==> src/rtl/fetch_prefetch.sv <==
// Instruction-fetch front end with several memory reads in flight and a
// small instruction queue between the memory port and the IF->ID register.
// A redirect flushes the queue, retargets the PC and drops the responses to
// requests issued before it.
//
// Ports:
//   clk_i, rst_ni       clock, synchronous active-low reset
//   control_hazard_i    redirect request; pc_target_i is the new PC
//   mem_valid_o/ready_i request handshake, mem_addr_o = fetch PC
//   mem_rvalid_i/rdata  in-order read responses
//   inst_valid_o/ready_i queue head handshake; inst_pc_o/inst_data_o payload
module fetch_prefetch #(
  parameter int unsigned   Xlen           = 32,
  parameter int unsigned   Ilen           = 32,
  parameter int unsigned   Depth          = 4,
  parameter int unsigned   MaxOutstanding = 2,
  parameter logic [Xlen-1:0] ResetPc      = '0
) (
  input  logic            clk_i,
  input  logic            rst_ni,
  input  logic            control_hazard_i,
  input  logic [Xlen-1:0] pc_target_i,
  input  logic            mem_ready_i,
  output logic            mem_valid_o,
  output logic [Xlen-1:0] mem_addr_o,
  input  logic [Xlen-1:0] mem_rdata_i,
  input  logic            mem_rvalid_i,
  input  logic            inst_ready_i,
  output logic            inst_valid_o,
  output logic [Xlen-1:0] inst_pc_o,
  output logic [Ilen-1:0] inst_data_o
);

  localparam int unsigned PtrW = $clog2(Depth);
  localparam int unsigned CntW = $clog2(Depth + 1);
  localparam int unsigned OutW = $clog2(MaxOutstanding + 1);
  localparam int unsigned SumW = $clog2(Depth + MaxOutstanding + 1);

  logic [Xlen-1:0] fetch_pc_q, fetch_pc_d;
  logic [Xlen-1:0] resp_pc_q, resp_pc_d;
  logic [OutW-1:0] out_q, out_d;
  logic [OutW-1:0] stale_q, stale_d;
  logic [CntW-1:0] count_q, count_d;
  logic [PtrW-1:0] rd_ptr_q, rd_ptr_d;
  logic [PtrW-1:0] wr_ptr_q, wr_ptr_d;
  logic            started_q;

  logic [Xlen-1:0] pc_mem   [Depth];
  logic [Ilen-1:0] data_mem [Depth];

  logic [Xlen-1:0] target_al;
  logic [OutW-1:0] live;
  logic            credit_ok;
  logic            accept;
  logic            resp;
  logic            push;
  logic            pop;
  logic [31:0]     word;

  assign target_al = pc_target_i & ~Xlen'(3);
  assign live      = out_q - stale_q;
  // Every live response must have a queue slot reserved before it is requested.
  assign credit_ok = (SumW'(count_q) + SumW'(live)) < SumW'(Depth);

  assign mem_valid_o = rst_ni && started_q && !control_hazard_i &&
                       (out_q < OutW'(MaxOutstanding)) && credit_ok;
  assign mem_addr_o  = fetch_pc_q;

  assign accept = mem_valid_o && mem_ready_i;
  // Responses with nothing outstanding are spurious and ignored.
  assign resp   = mem_rvalid_i && (out_q != '0);
  assign push   = resp && (stale_q == '0) && !control_hazard_i;
  assign pop    = inst_valid_o && inst_ready_i && !control_hazard_i;

  // On a 64-bit port the instruction sits in the half addressed by PC bit 2.
  if (Xlen == 64) begin : g_x64
    assign word = resp_pc_q[2] ? mem_rdata_i[Xlen-1:32] : mem_rdata_i[31:0];
  end else begin : g_x32
    assign word = mem_rdata_i[31:0];
  end

  assign inst_valid_o = (count_q != '0);
  assign inst_pc_o    = pc_mem[rd_ptr_q];
  assign inst_data_o  = data_mem[rd_ptr_q];

  // Next-state for PCs, counters and queue pointers.
  always_comb begin
    fetch_pc_d = fetch_pc_q;
    resp_pc_d  = resp_pc_q;
    out_d      = out_q + OutW'(accept) - OutW'(resp);
    stale_d    = stale_q;
    count_d    = count_q + CntW'(push) - CntW'(pop);
    rd_ptr_d   = rd_ptr_q;
    wr_ptr_d   = wr_ptr_q;

    if (control_hazard_i) begin
      fetch_pc_d = target_al;
      resp_pc_d  = target_al;
      // Everything still outstanding after this cycle's response is stale.
      stale_d    = out_q - OutW'(resp);
      count_d    = '0;
      rd_ptr_d   = '0;
      wr_ptr_d   = '0;
    end else begin
      if (accept) fetch_pc_d = fetch_pc_q + Xlen'(4);
      if (push) begin
        resp_pc_d = resp_pc_q + Xlen'(4);
        wr_ptr_d  = wr_ptr_q + PtrW'(1);
      end
      if (resp && (stale_q != '0)) stale_d = stale_q - OutW'(1);
      if (pop) rd_ptr_d = rd_ptr_q + PtrW'(1);
    end
  end

  // State registers.
  always_ff @(posedge clk_i) begin
    if (!rst_ni) begin
      fetch_pc_q <= ResetPc;
      resp_pc_q  <= ResetPc;
      out_q      <= '0;
      stale_q    <= '0;
      count_q    <= '0;
      rd_ptr_q   <= '0;
      wr_ptr_q   <= '0;
      started_q  <= 1'b0;
    end else begin
      fetch_pc_q <= fetch_pc_d;
      resp_pc_q  <= resp_pc_d;
      out_q      <= out_d;
      stale_q    <= stale_d;
      count_q    <= count_d;
      rd_ptr_q   <= rd_ptr_d;
      wr_ptr_q   <= wr_ptr_d;
      started_q  <= 1'b1;
    end
  end

  // Queue storage; validity is tracked by count_q so no reset is needed.
  always_ff @(posedge clk_i) begin
    if (push) begin
      pc_mem[wr_ptr_q]   <= resp_pc_q;
      data_mem[wr_ptr_q] <= Ilen'(word);
    end
  end

endmodule
==> config.mk <==
export PLATFORM = asap7
export DESIGN_NAME = fetch_prefetch
export DESIGN_NICKNAME = d
export VERILOG_FILES = /design/src/rtl/fetch_prefetch.sv
export SDC_FILE = /design/constraint.sdc
export NUM_CORES = 1
export LEC_CHECK = 0
export BUFFER_PORTS_ARGS = -buffer_cell BUFx3_ASAP7_75t_R
export CAP_MARGIN = 10
export CORE_ASPECT_RATIO = 0.7
export CORE_MARGIN = 1
export CORE_UTILIZATION = 60
export CORNER = TC
export CTS_CLUSTER_DIAMETER = 25
export DETAILED_ROUTE_END_ITERATION = 16
export GPL_ROUTABILITY_DRIVEN = 0
export GPL_TIMING_DRIVEN = 0
export PLACE_DENSITY = 0.8
export SYNTH_ARGS = -nofsm -noshare
export SYNTH_HDL_FRONTEND = slang
export SYNTH_SLANG_ARGS = --single-unit
==> constraint.sdc <==
# times in ps, capacitances in fF
create_clock -name clk_i -period 460 [get_ports clk_i]
set_clock_uncertainty 5 [all_clocks]
set_input_delay 138 -clock clk_i [delete_from_list [all_inputs] [get_ports clk_i]]
set_output_delay 138 -clock clk_i [all_outputs]
set_load 0.5 [all_outputs]
# Word level (Yosys, flattened, before mapping)
# Memories as Yosys holds them, arrays and structs flattened. A register that Yosys moved wholly into a read port is not among the register bits.
# Index checks and enable logic that the tools add are counted.
totals:
  regBits: 76
  elab_cells: 60
  ramBits: 256
  n_memories: 2
  latchBits: 0
  in_bits: 70
  mem_bits_ro: 0
mem_list:
  columns: ["name", "depth", "width", "read_ports", "rd_ports_with_merged_regs", "wr", "line", "text"]
  rows:
  - ["data_mem", 4, 32, 1, 1, 1, "49", "logic [Ilen-1:0] data_mem [Depth];"]
  - ["pc_mem", 4, 32, 1, 1, 1, "48", "logic [Xlen-1:0] pc_mem [Depth];"]
classes:
  add_sub_neg: 12
  n_shift: 0
  eq_ne: 0
  mul: 0
  n_mux: 13
  n_lt_le_gt_ge: 2
  n_bitwise: 1
  n_div: 0
  reduce_logical: 20
op_table:
  columns: ["operator", "n"]
  rows:
  - ["$mux W32", 4]
  - ["$add A32 B3 Y32 const B", 2]
  - ["$mux W2", 6]
  - ["$logic_and A1 B1 Y1", 11]
  - ["$reduce_bool A2 Y1", 5]
  - ["$add A2 B1 Y2 const B", 2]
  - ["$sub A2 B1 Y2", 2]
  - ["$add A3 B1 Y3", 1]
  - ["$add A3 B2 Y3", 1]
  - ["$lt A3 B3 Y1 const B", 1]
  - ["$mux W1", 3]
  - ["$reduce_bool A3 Y1", 1]
  - ["$sub A3 B1 Y3", 1]
  - ["$add A2 B1 Y2", 1]
  - ["$logic_not A2 Y1", 1]
  - ["$lt A2 B2 Y1 const B", 1]
  - ["$reduce_or A2 Y1", 1]
  - ["$sub A2 B1 Y2 const B", 1]
  - ["$sub A2 B2 Y2", 1]
  - ["$logic_not A1 Y1", 1]
  - ["$not A1 Y1", 1]

# Depth between registers and ports, before layout
# Gate-level depths: netlist of run 1.
logic_depth:
  word_depth: 7
  ltp_mapped: 9
  ltp_nobuf: 8

# Worst setup path before layout of run 1
# Ideal clock, no wire load.
synth_path:
  path_type: "input-to-reg"
  start: "in control_hazard_i"
  end: "reg count_q[2]"
  arrival_ps: 427.3
  path_buffers: 2
  path_stages: 9
  slack_ps: 10.5
  t_required_ps: 437.8
  cell_sequence: "BUFx2 OR5x1 BUFx2 XNOR2x2 NOR2x1 FAx1 XNOR2x2 XNOR2x2 AND2x2"
synth_between:
  elab_chain_cells: 4
  elab_cells_between_ends: 6
  classes_between: "2 x add/sub; 4 x reduce/logical"
synth_rtl:
  columns: ["element", "line", "text"]
  rows:
  - ["start: declaration", "21", "input logic control_hazard_i,"]
  - ["$logic_not A1 Y1", "72, 73", null]
  - ["$logic_and A1 B1 Y1", "72", "assign push = resp && (stale_q == '0) && !control_hazard_i;"]
  - ["$add A3 B1 Y3", "92", "count_d = count_q + CntW'(push) - CntW'(pop);"]
  - ["$sub A3 B1 Y3", "92", null]
  - ["end signal: assignment", "131", "count_q <= count_d;"]
  - ["end: declaration", "43", "logic [CntW-1:0] count_q, count_d;"]
# Parallel ways exist; a longest one is shown, timed or not.
# A chain may end at the register's enable or synchronous reset.

# Worst setup path in the final report of run 1
layout_path:
  start: "reg out_q[0]"
  end: "out mem_valid_o"
layout_between:
  elab_chain_cells: 4
  elab_cells_between_ends: 6
  classes_between: "2 x add/sub; 2 x order compare; 2 x reduce/logical"
layout_rtl:
  columns: ["element", "line", "text"]
  rows:
  - ["start: declaration", "41", "logic [OutW-1:0] out_q, out_d;"]
  - ["start signal: assignment", "129", "out_q <= out_d;"]
  - ["$sub A2 B2 Y2", "61", "assign live = out_q - stale_q;"]
  - ["$add A3 B2 Y3", "63", "assign credit_ok = (SumW'(count_q) + SumW'(live)) < SumW'(Depth);"]
  - ["$lt A3 B3 Y1", "63", null]
  - ["$logic_and A1 B1 Y1 (*)", "66", "(out_q < OutW'(MaxOutstanding)) && credit_ok;"]
  - ["end: declaration", "24", "output logic mem_valid_o,"]
# Every way passes the cells marked *; elsewhere a longest branch is shown, timed or not.

==> results.json, run 1 <==
{
  "clock-root-buffer": "BUFx8",
  "crit_top_cell": "BUFx3",
  "die_area_um2": 464,
  "drc": 0,
  "rows": 60,
  "hold_path.class": "primary input to register",
  "cp-start-kind": "register",
  "syn_inst": 1859,
  "clock_latency_ps": 90,
  "yosysUniqueCellTypes": 36,
  "clockPowerShare_pct": 26.1,
  "cts.sinks": 322,
  "overflow": 0,
  "grt_max_degree": 26,
  "portBuffers": 160,
  "fmax_mhz": 2190,
  "initial_utilization_pct": 60.5,
  "relSlewSlack_pct": 70.8,
  "critPathMaxStageDelay_ps": 76,
  "num_antenna_cells": 0,
  "p_sw_share_pct": 24.8,
  "fin_area_um2": 257,
  "worstPathRequired_ps": 317,
  "routedWlPerCell_um": 2.43,
  "track_usage_pct": 13.3,
  "cts_buffers": 17,
  "drt_iter0_drc": 398,
  "power.density_nw_per_um2": 8610,
  "slew_violations": 0,
  "ioPinCount": 168,
  "p_seq_share_pct": 47.4,
  "drive_above_1_share_pct": 35.5,
  "synth_seq_cells": 322,
  "rsz0062_at_grt": "true",
  "setup_violations": 0,
  "yosysSeqAreaShare_pct": 41.1,
  "critPathCaptureType": "output pin",
  "p_switching_uw": 549,
  "die_w_um": 25.3,
  "period_needed_ps": 457,
  "utilization_pct": 68.0,
  "cts_hold_buf": 0,
  "synth_area_per_cell_um2": 0.123,
  "first_pass_iters": 4,
  "path_class": "register to output pin",
  "placed_area_um2": 246,
  "leakagePower_uw": 0.259,
  "timing.final.hold_violations": 0,
  "critical_path_buf_inv_count": 2,
  "holdWs_ps": 42.0,
  "max_slew.worst_pin.slew_ps": 93.5,
  "core_area_um2": 377,
  "dp_hpwl_um": 3880,
  "syn2layout_area_growth_pct": 12.4,
  "worst-path-max-fanout": 7,
  "htreeDepth": 1,
  "crit_chain": "BUFx3 -> OR4x1 -> AND2x4 -> AND3x1 -> OA21x2 -> BUFx3",
  "synth_area_um2": 228,
  "nets": 2124,
  "yosysWarnings": 1,
  "grt_first_pass_wirelength_um": 8000,
  "crit_family": "simple AND/OR/NAND/NOR gates",
  "cts_buffer_depth": 3,
  "maxCapViolCount": 0,
  "grt_pass1_vias": 15200,
  "num_vias": 17200,
  "p_int_uw": 1660,
  "fp.dieH_um": 18.3,
  "period_share_pct": 99.4,
  "crit_path_top_delay_cell": "DFFHQNx2",
  "status": "completed",
  "routed_wl_um": 5310,
  "arrival_ps": 314,
  "clkSlewWorstSetupHoldPaths_ps": 20,
  "cts_tree": "built",
  "power_frac_comb_pct": 26.5,
  "ant_nets": 0,
  "vdd_ir_drop_max_v": 0.00446,
  "viasPerCell": 7.88
}
logic make-up (layout without fill, tap and decap cells):
kind of cell / Yosys count / count (layout) / synth area share, %
simple gates: 595 / 595 / 23.1
compound gates: 579 / 579 / 25.6
buf+inv: 342 / 542 / 8.65
flops: 322 / 322 / 41.1
xor+xnor: 19 / 19 / 1.33
fa+ha+maj: 1 / 1 / 0.0894
other cells: 1 / 4 / 0.0192
layer usage:
metal  vias up  global-route usage [%]  wire length [um]
M7           -                       0                 0
M6           0                       0                 0
M5           0                    2.09               140
M4         181                    2.84               741
M3        1294                    24.6              2350
M2        9197                    35.9              2080
M1        6515                       -                 -
power groups by stage:
stage,Clock (uW),Sequential [uW],Combinational (uW)
global placement,0,1070,577
detailed placement,0,1080,583
floorplan,0,1070,398
CTS,578,1050,587
finish,577,1050,585
global route,599,1050,613
stage by stage:
step / TNS, ps / cells / power, uW / setup slack [ps]
2_1_floorplan: 0 / 1862 / 1470 / 10.5
3_3_place_gp: -24.1 / 2142 / 1650 / -24.1
3_5_place_dp: -23.8 / 2142 / 1660 / -23.8
4_1_cts: -4.07 / 2176 / 2210 / -4.07
5_1_grt: -27.8 / 2182 / 2260 / -6.62
6_report: 0 / 2182 / 2210 / 2.92
layout by cell type (no fill, tap or decap), types with 2 or more instances in the layout:
cell type,instances
AND2x2,156
AND3x1,33
AND4x1,4
AND5x1,3
AO21x1,281
AO221x1,6
AO22x1,18
AO32x1,29
AOI21x1,51
BUFx12f,8
BUFx16f,14
BUFx2,112
BUFx24,2
BUFx3,186
BUFx4f,9
BUFx6f,14
BUFx8,3
DFFHQNx1,320
DFFHQNx2,2
INVx1,187
INVx2,2
INVx3,3
NAND2x1,155
NAND3x1,2
NOR2x1,162
OA211x2,68
OA21x2,114
OA31x2,2
OAI21x1,5
OR2x2,13
OR3x1,42
OR4x1,18
OR5x1,5
TIELOx1,4
XNOR2x2,8
XOR2x2,11
cell usage after synthesis, drive strengths merged:
library cell,instances,area [um^2]
OR4,18,1.84
INV,190,8.31
TIELO,1,0.0437
AO33,1,0.146
AND2,157,13.7
XOR2,11,1.76
OA211,68,7.93
AOI211,1,0.175
AO22,18,2.36
XNOR2,8,1.28
AO221,6,0.875
OR5,5,0.583
OA31,2,0.437
FA,1,0.204
DFFHQN,322,93.9
AO21,281,24.6
NAND3,2,0.321
OA21,114,11.6
BUF,152,11.4
NOR2,162,14.2
OR3,42,3.67
AND5,3,0.350
AND4,4,0.408
OAI21,5,0.583
OAI22,1,0.146
AO222,1,0.175
AOI22,1,0.146
AND3,33,2.89
NAND2,155,13.6
AOI21,51,5.95
OR2,13,1.14
AO32,29,3.38
NOR3,1,0.160
worst paths after layout:
kind,start,end,slack [ps],depth (start not counted)
max,out_q[0],mem_valid_o,3,6
min,rst_ni,started_q,42,1
max reg2reg,out_q[1],count_q[2],37,10
min reg2reg,pc_mem[3][7],pc_mem[3][7],61,2
registers in the layout (all words and copies together), names as in the netlist, named ones only:
name        count
pc_mem        120
stale_q         2
rd_ptr_q        2
started_q       1
mem_addr_o     30
wr_ptr_q        2
resp_pc_q      30
count_q         3
out_q           2
data_mem      128
final cells by class:
type / count / area [um^2]
clock buffers: 24 / 6.30
multi-input cells: 1194 / 115
well taps: 120 / 3.50
repair buffers: 172 / 15.3
tie cells: 4 / 0.175
fillers: 1951 / 121
clock inverters: 4 / 0.365
inverters: 190 / 8.38
flip-flops and latches: 322 / 93.9
plain buffers: 152 / 13.9
repair_timing:
action	in CTS	in global routing
resized for setup	69	26
pin swaps	1	2
setup endpoints to repair	63	61
cloned	1	2
setup buffers	5	4
Power figures use the tool's default switching activity.
==> run 2, diff against run 1 <==
--- a/config.mk
+++ b/config.mk
@@ -9,13 +9,14 @@
 export CAP_MARGIN = 10
 export CORE_ASPECT_RATIO = 0.7
 export CORE_MARGIN = 1
-export CORE_UTILIZATION = 60
+export CORE_UTILIZATION = 61
 export CORNER = TC
+export CTS_BUF_LIST = BUFx8_ASAP7_75t_R
 export CTS_CLUSTER_DIAMETER = 25
 export DETAILED_ROUTE_END_ITERATION = 16
 export GPL_ROUTABILITY_DRIVEN = 0
 export GPL_TIMING_DRIVEN = 0
-export PLACE_DENSITY = 0.8
+export PLACE_DENSITY = 0.81
 export SYNTH_ARGS = -nofsm -noshare
 export SYNTH_HDL_FRONTEND = slang
 export SYNTH_SLANG_ARGS = --single-unit
==> run 2 against run 1 <==
  * Design area down 0.11%
  * Critical path depth unchanged
  * Via count up 0.98%
  * Global-route usage up 0.26 points
  * Register-to-register slack better by 7 ps
  * Clock-buffer cell count up 21
  * Total power up 2.4%
  * First-iteration DRC count down 13%
  * Highest routed layer unchanged
==> results.json, run 2 (synthesis gave the netlist of run 1 again) <==
{
  "core_area_um2": 367,
  "status": "completed",
  "final_common_cell": "DFFHQNx1",
  "cts_buffers": 37,
  "crit_family": "buffers and inverters",
  "cts_tree": "built",
  "die_w_um": 25.1,
  "crit_path_top_delay_cell": "DFFHQNx1",
  "routed_wl_um": 5280,
  "die_area_um2": 457,
  "reg2reg_depth": 9,
  "vdd_ir_drop_max_v": 0.00392,
  "crit_chain": "BUFx6f -> BUFx4f -> BUFx4f -> OA211x2 -> AO21x1 -> BUFx3",
  "whs_path_depth": 1,
  "layout_common_cells": "DFFHQNx1 (319), AO21x1 (281), INVx1 (204)",
  "rr_endpoint": "count_q[2]",
  "hold_path.class": "primary input to register",
  "leakagePower_uw": 0.253,
  "period_share_pct": 98.3,
  "num_antenna_cells": 0,
  "grt.busiest_layer": "M2",
  "regMostFlops": "data_mem",
  "grt_first_pass_wirelength_um": 8000,
  "syn2layout_area_growth_pct": 12.2,
  "grt_pass1_vias": 15700,
  "drc": 0,
  "final_cell_count_no_fill": 2206,
  "relSlewSlack_pct": 67.6,
  "reg.largest.list": "data_mem (128), pc_mem (120)",
  "fmax_mhz": 2210,
  "seq_area_um2": 93.9,
  "worst-path-max-fanout": 10,
  "rows": 59,
  "critical_path_buf_inv_count": 4,
  "clkSlewWorstSetupHoldPaths_ps": 15,
  "cts_buffer_depth": 3,
  "use_m4_pct": 4.00,
  "nets": 2136,
  "worst_slack_ps": 7.81,
  "clock-root-buffer": "BUFx8",
  "hold_end": "started_q",
  "r2r_slack_ps": 44,
  "power.density_nw_per_um2": 8820,
  "crit_top_cell": "BUFx4f",
  "worstPathRequired_ps": 317,
  "dp_slack_ps": -26.3,
  "overflow": 0,
  "cts.sinks": 322,
  "num_vias": 17400,
  "maxCapViolCount": 0,
  "first_pass_iters": 7,
  "max_slew.worst_pin.slew_ps": 104,
  "path_class": "register to output pin",
  "critPathMaxStageDelay_ps": 56,
  "min_from": "rst_ni",
  "largest_reg_flops": 128,
  "slew_violations": 0,
  "viasPerCell": 7.87,
  "cp-start-kind": "register",
  "clock_latency_ps": 83,
  "drive_above_1_share_pct": 35.5,
  "drt_iter0_drc": 347,
  "multi_input_area_um2": 115,
  "grtUsagem3_pct": 25.4,
  "grt_util_m2_pct": 34.4,
  "cts_hold_buf": 0,
  "dp.cells": 2140,
  "initial_utilization_pct": 62.1,
  "rsz0062_at_grt": "true",
  "portBuffers": 160,
  "r2r-start": "out_q[1]",
  "grt_max_degree": 13,
  "ant_nets": 0,
  "holdWs_ps": 52.6,
  "dp_hpwl_um": 3870,
  "ioPinCount": 168,
  "crit_cells": 6,
  "timing.final.hold_violations": 0,
  "arrival_ps": 309,
  "routedWlPerCell_um": 2.40,
  "setup_violations": 0,
  "fp.dieH_um": 18.2,
  "critPathCaptureType": "output pin",
  "htreeDepth": 2,
  "n_fill_cell": 1976,
  "track_usage_pct": 13.6,
  "period_needed_ps": 452
}
[run 2: changes by cell type in the layout (fill, tap and decap cells not counted), moves of 2 or more]
cell and change:
BUFx4f +2, BUFx6f -5, INVx3 -2, BUFx12f -7, BUFx3 -4, BUFx16f -14, BUFx24 -2, INVx1 +17
BUFx8 +42
[run 2: layout make-up]
cell class                 count  area share, %
tie                            4         0.0683
sequential                   322           36.7
tap                          118           1.34
clock inverter                17          0.307
clock buffer                  45           3.07
timing repair buffer         164           5.61
buffer                       152           4.93
inverter                     190           3.26
multi-input combinational   1194           44.7
[run 2: worst max path at each step]
stage / end / start
after global routing: inst_pc_o[8] / register
after floorplan: count_q[2] / control_hazard_i
after detailed placement: count_q[2] / control_hazard_i
final: inst_pc_o[17] / register
after global placement: count_q[2] / control_hazard_i
after CTS: inst_pc_o[8] / register
[run 2: power by group]
group / leakage [uW] / internal [uW] / switching (uW)
clock network: 0.0113 / 337 / 290
logic: 0.170 / 366 / 218
registers: 0.0718 / 1000 / 45.9
total: 0.253 / 1710 / 554
[run 2: per-stage QoR]
step | TNS (ps) | total power, uW | utilization [%] | cell area, um^2
CTS | 0 | 2260 | 69.6 | 256
global route | -0.706 | 2320 | 69.8 | 256
global placement | -24.8 | 1650 | 66.9 | 246
finish | 0 | 2260 | 69.8 | 256
detailed placement | -26.3 | 1660 | 66.9 | 246
floorplan | 0 | 1470 | - | 228
[run 2: metal layers]
metal | vias to the layer above | wire [um]
M6 | 0 | 0
M1 | 6553 | -
M7 | - | 0
M4 | 215 | 777
M5 | 0 | 158
M3 | 1451 | 2290
M2 | 9136 | 2050
[run 2: repair_timing]
action | 4_1_cts | 5_1_grt
hold endpoints to repair | 0 | 0
cloned | 0 | 1
resized for setup | 42 | 19
setup endpoints to repair | 63 | 60
setup buffers | 2 | 1
pin swaps | 1 | 3
[run 2: worst register-to-register path, stage delays in order, from the launching register on]
cell and delay [ps]:
DFFHQNx2 73, AND2x2 35, OR5x1 73, BUFx2 49, XNOR2x2 40, NOR2x1 14
FAx1 27, XNOR2x2 42, XNOR2x2 28, AND2x2 19
==> run 3, diff against run 2 <==
--- a/config.mk
+++ b/config.mk
@@ -14,9 +14,9 @@
 export CTS_BUF_LIST = BUFx8_ASAP7_75t_R
 export CTS_CLUSTER_DIAMETER = 25
 export DETAILED_ROUTE_END_ITERATION = 16
-export GPL_ROUTABILITY_DRIVEN = 0
+export GPL_ROUTABILITY_DRIVEN = 1
 export GPL_TIMING_DRIVEN = 0
-export PLACE_DENSITY = 0.81
+export PLACE_DENSITY = 0.83
 export SYNTH_ARGS = -nofsm -noshare
 export SYNTH_HDL_FRONTEND = slang
 export SYNTH_SLANG_ARGS = --single-unit
==> run 3 against run 2 <==
  * Sequential share of layout area shrank 0.32 points
  * Register-to-register slack lost 7 ps
  * Clock-buffer cell count grew 5
==> results.json, run 3 (synthesis gave the netlist of run 1 again) <==
{
  "grt_max_degree": 13,
  "reg.largest.list": "data_mem (128), pc_mem (120)",
  "r2r_slack_ps": 37,
  "first_pass_iters": 4,
  "final_common_cell": "DFFHQNx1",
  "regMostFlops": "data_mem",
  "endpoint": "inst_pc_o[17]",
  "drc": 0,
  "arrival_ps": 309,
  "period_needed_ps": 452,
  "ant_nets": 0,
  "worst-path-max-fanout": 10,
  "ioPinCount": 168,
  "crit_path_top_delay_cell": "DFFHQNx1",
  "utilization_pct": 70.4,
  "viasPerCell": 7.84,
  "hold_path.class": "primary input to register",
  "die_w_um": 25.1,
  "relSlewSlack_pct": 70.2,
  "vdd_ir_drop_max_v": 0.00418,
  "crit_top_cell": "BUFx3",
  "status": "completed",
  "slew_violations": 0,
  "num_antenna_cells": 0,
  "grt_pass1_vias": 15700,
  "layout_common_cells": "DFFHQNx1 (320), AO21x1 (281), INVx1 (196)",
  "crit_family": "buffers and inverters",
  "routedWlPerCell_um": 2.37,
  "largest_reg_flops": 128,
  "timing.final.hold_violations": 0,
  "portBuffers": 160,
  "overflow": 0,
  "critPathCaptureType": "output pin",
  "holdWs_ps": 51.9,
  "core_area_um2": 367,
  "clkSlewWorstSetupHoldPaths_ps": 15,
  "cts.sinks": 322,
  "final_cell_count_no_fill": 2212,
  "r2r-start": "out_q[1]",
  "fin_setup_tns_ps": 0,
  "rr_endpoint": "count_q[2]",
  "routed_wl_um": 5240,
  "fp.dieH_um": 18.2,
  "initial_utilization_pct": 62.1,
  "fin_area_um2": 258,
  "drive_above_1_share_pct": 36.1,
  "period_share_pct": 98.2,
  "dp_hpwl_um": 3870,
  "syn2layout_area_growth_pct": 13.2,
  "gp_congestion": 0.579,
  "placed_area_um2": 246,
  "crit_chain": "BUFx4f -> INVx4 -> BUFx3 -> OA211x2 -> AO21x1 -> BUFx3",
  "clock-root-buffer": "BUFx8",
  "die_area_um2": 457,
  "leakagePower_uw": 0.259,
  "drt_iter0_drc": 386,
  "max_slew.worst_pin.slew_ps": 95.4,
  "grt_first_pass_wirelength_um": 8040,
  "rows": 59,
  "track_usage_pct": 13.6,
  "cp-start-kind": "register",
  "crit_cells": 6,
  "maxCapViolCount": 0,
  "dp.cells": 2140,
  "reg2reg_depth": 10,
  "nets": 2143,
  "cts_buffers": 37,
  "critPathMaxStageDelay_ps": 52,
  "worstPathRequired_ps": 317,
  "fmax_mhz": 2210,
  "path_class": "register to output pin",
  "htreeDepth": 2,
  "critical_path_buf_inv_count": 4,
  "num_vias": 17300,
  "setup_violations": 0,
  "power.density_nw_per_um2": 8890,
  "clock_latency_ps": 82,
  "cts_buffer_depth": 3,
  "cts_tree": "built",
  "cts_hold_buf": 0
}
## run 3: metrics by stage
step | setup WS (ps) | power (uW)
after floorplan | 10.5 | 1470
after global placement | -23.0 | 1650
after detailed placement | -23.4 | 1660
after CTS | 1.11 | 2300
after global routing | -1.92 | 2360
final | 8.22 | 2300
## run 3: routing by layer
metal / routed length (um) / track usage (%)
M3: 2240 / 24.8
M5: 172 / 2.71
M4: 762 / 3.47
M2: 2070 / 35.7
M7: 0 / 0
M6: 7 / 0
## run 3: how the worst min path moves through the flow
stage,from,to,slack (ps),cells past startpoint
6_report,rst_ni,started_q,52,1
5_1_grt,rst_ni,started_q,47,1
4_1_cts,rst_ni,started_q,49,1
3_5_place_dp,pc_mem[0][19],pc_mem[0][19],60,2
3_3_place_gp,pc_mem[0][19],pc_mem[0][19],61,2
2_1_floorplan,pc_mem[0][12],pc_mem[0][12],59,2
## run 3: timing repair
| item | CTS | global route |
|---|---|---|
| pin swaps | 1 | 3 |
| hold endpoints to repair | 0 | 0 |
| setup buffers | 5 | 5 |
| resized for setup | 48 | 31 |
| gates cloned | 1 | 1 |
| setup endpoints to repair | 63 | 63 |
## run 3: where the power goes
| group | switching, uW | total, uW | internal (uW) |
|---|---|---|---|
| registers | 45.8 | 1050 | 1000 |
| logic | 219 | 586 | 367 |
| clock network | 292 | 663 | 371 |
## run 3: area by class of cell
type	count	area, um^2
Inverter	190	8.35
Tap cell	118	3.44
Multi-Input combinational cell	1194	115
Clock buffer	50	8.75
Timing Repair Buffer	171	15.2
Fill cell	1886	109
Sequential cell	322	93.9
Tie cell	4	0.175
Buffer	152	13.4
Clock inverter	11	0.554
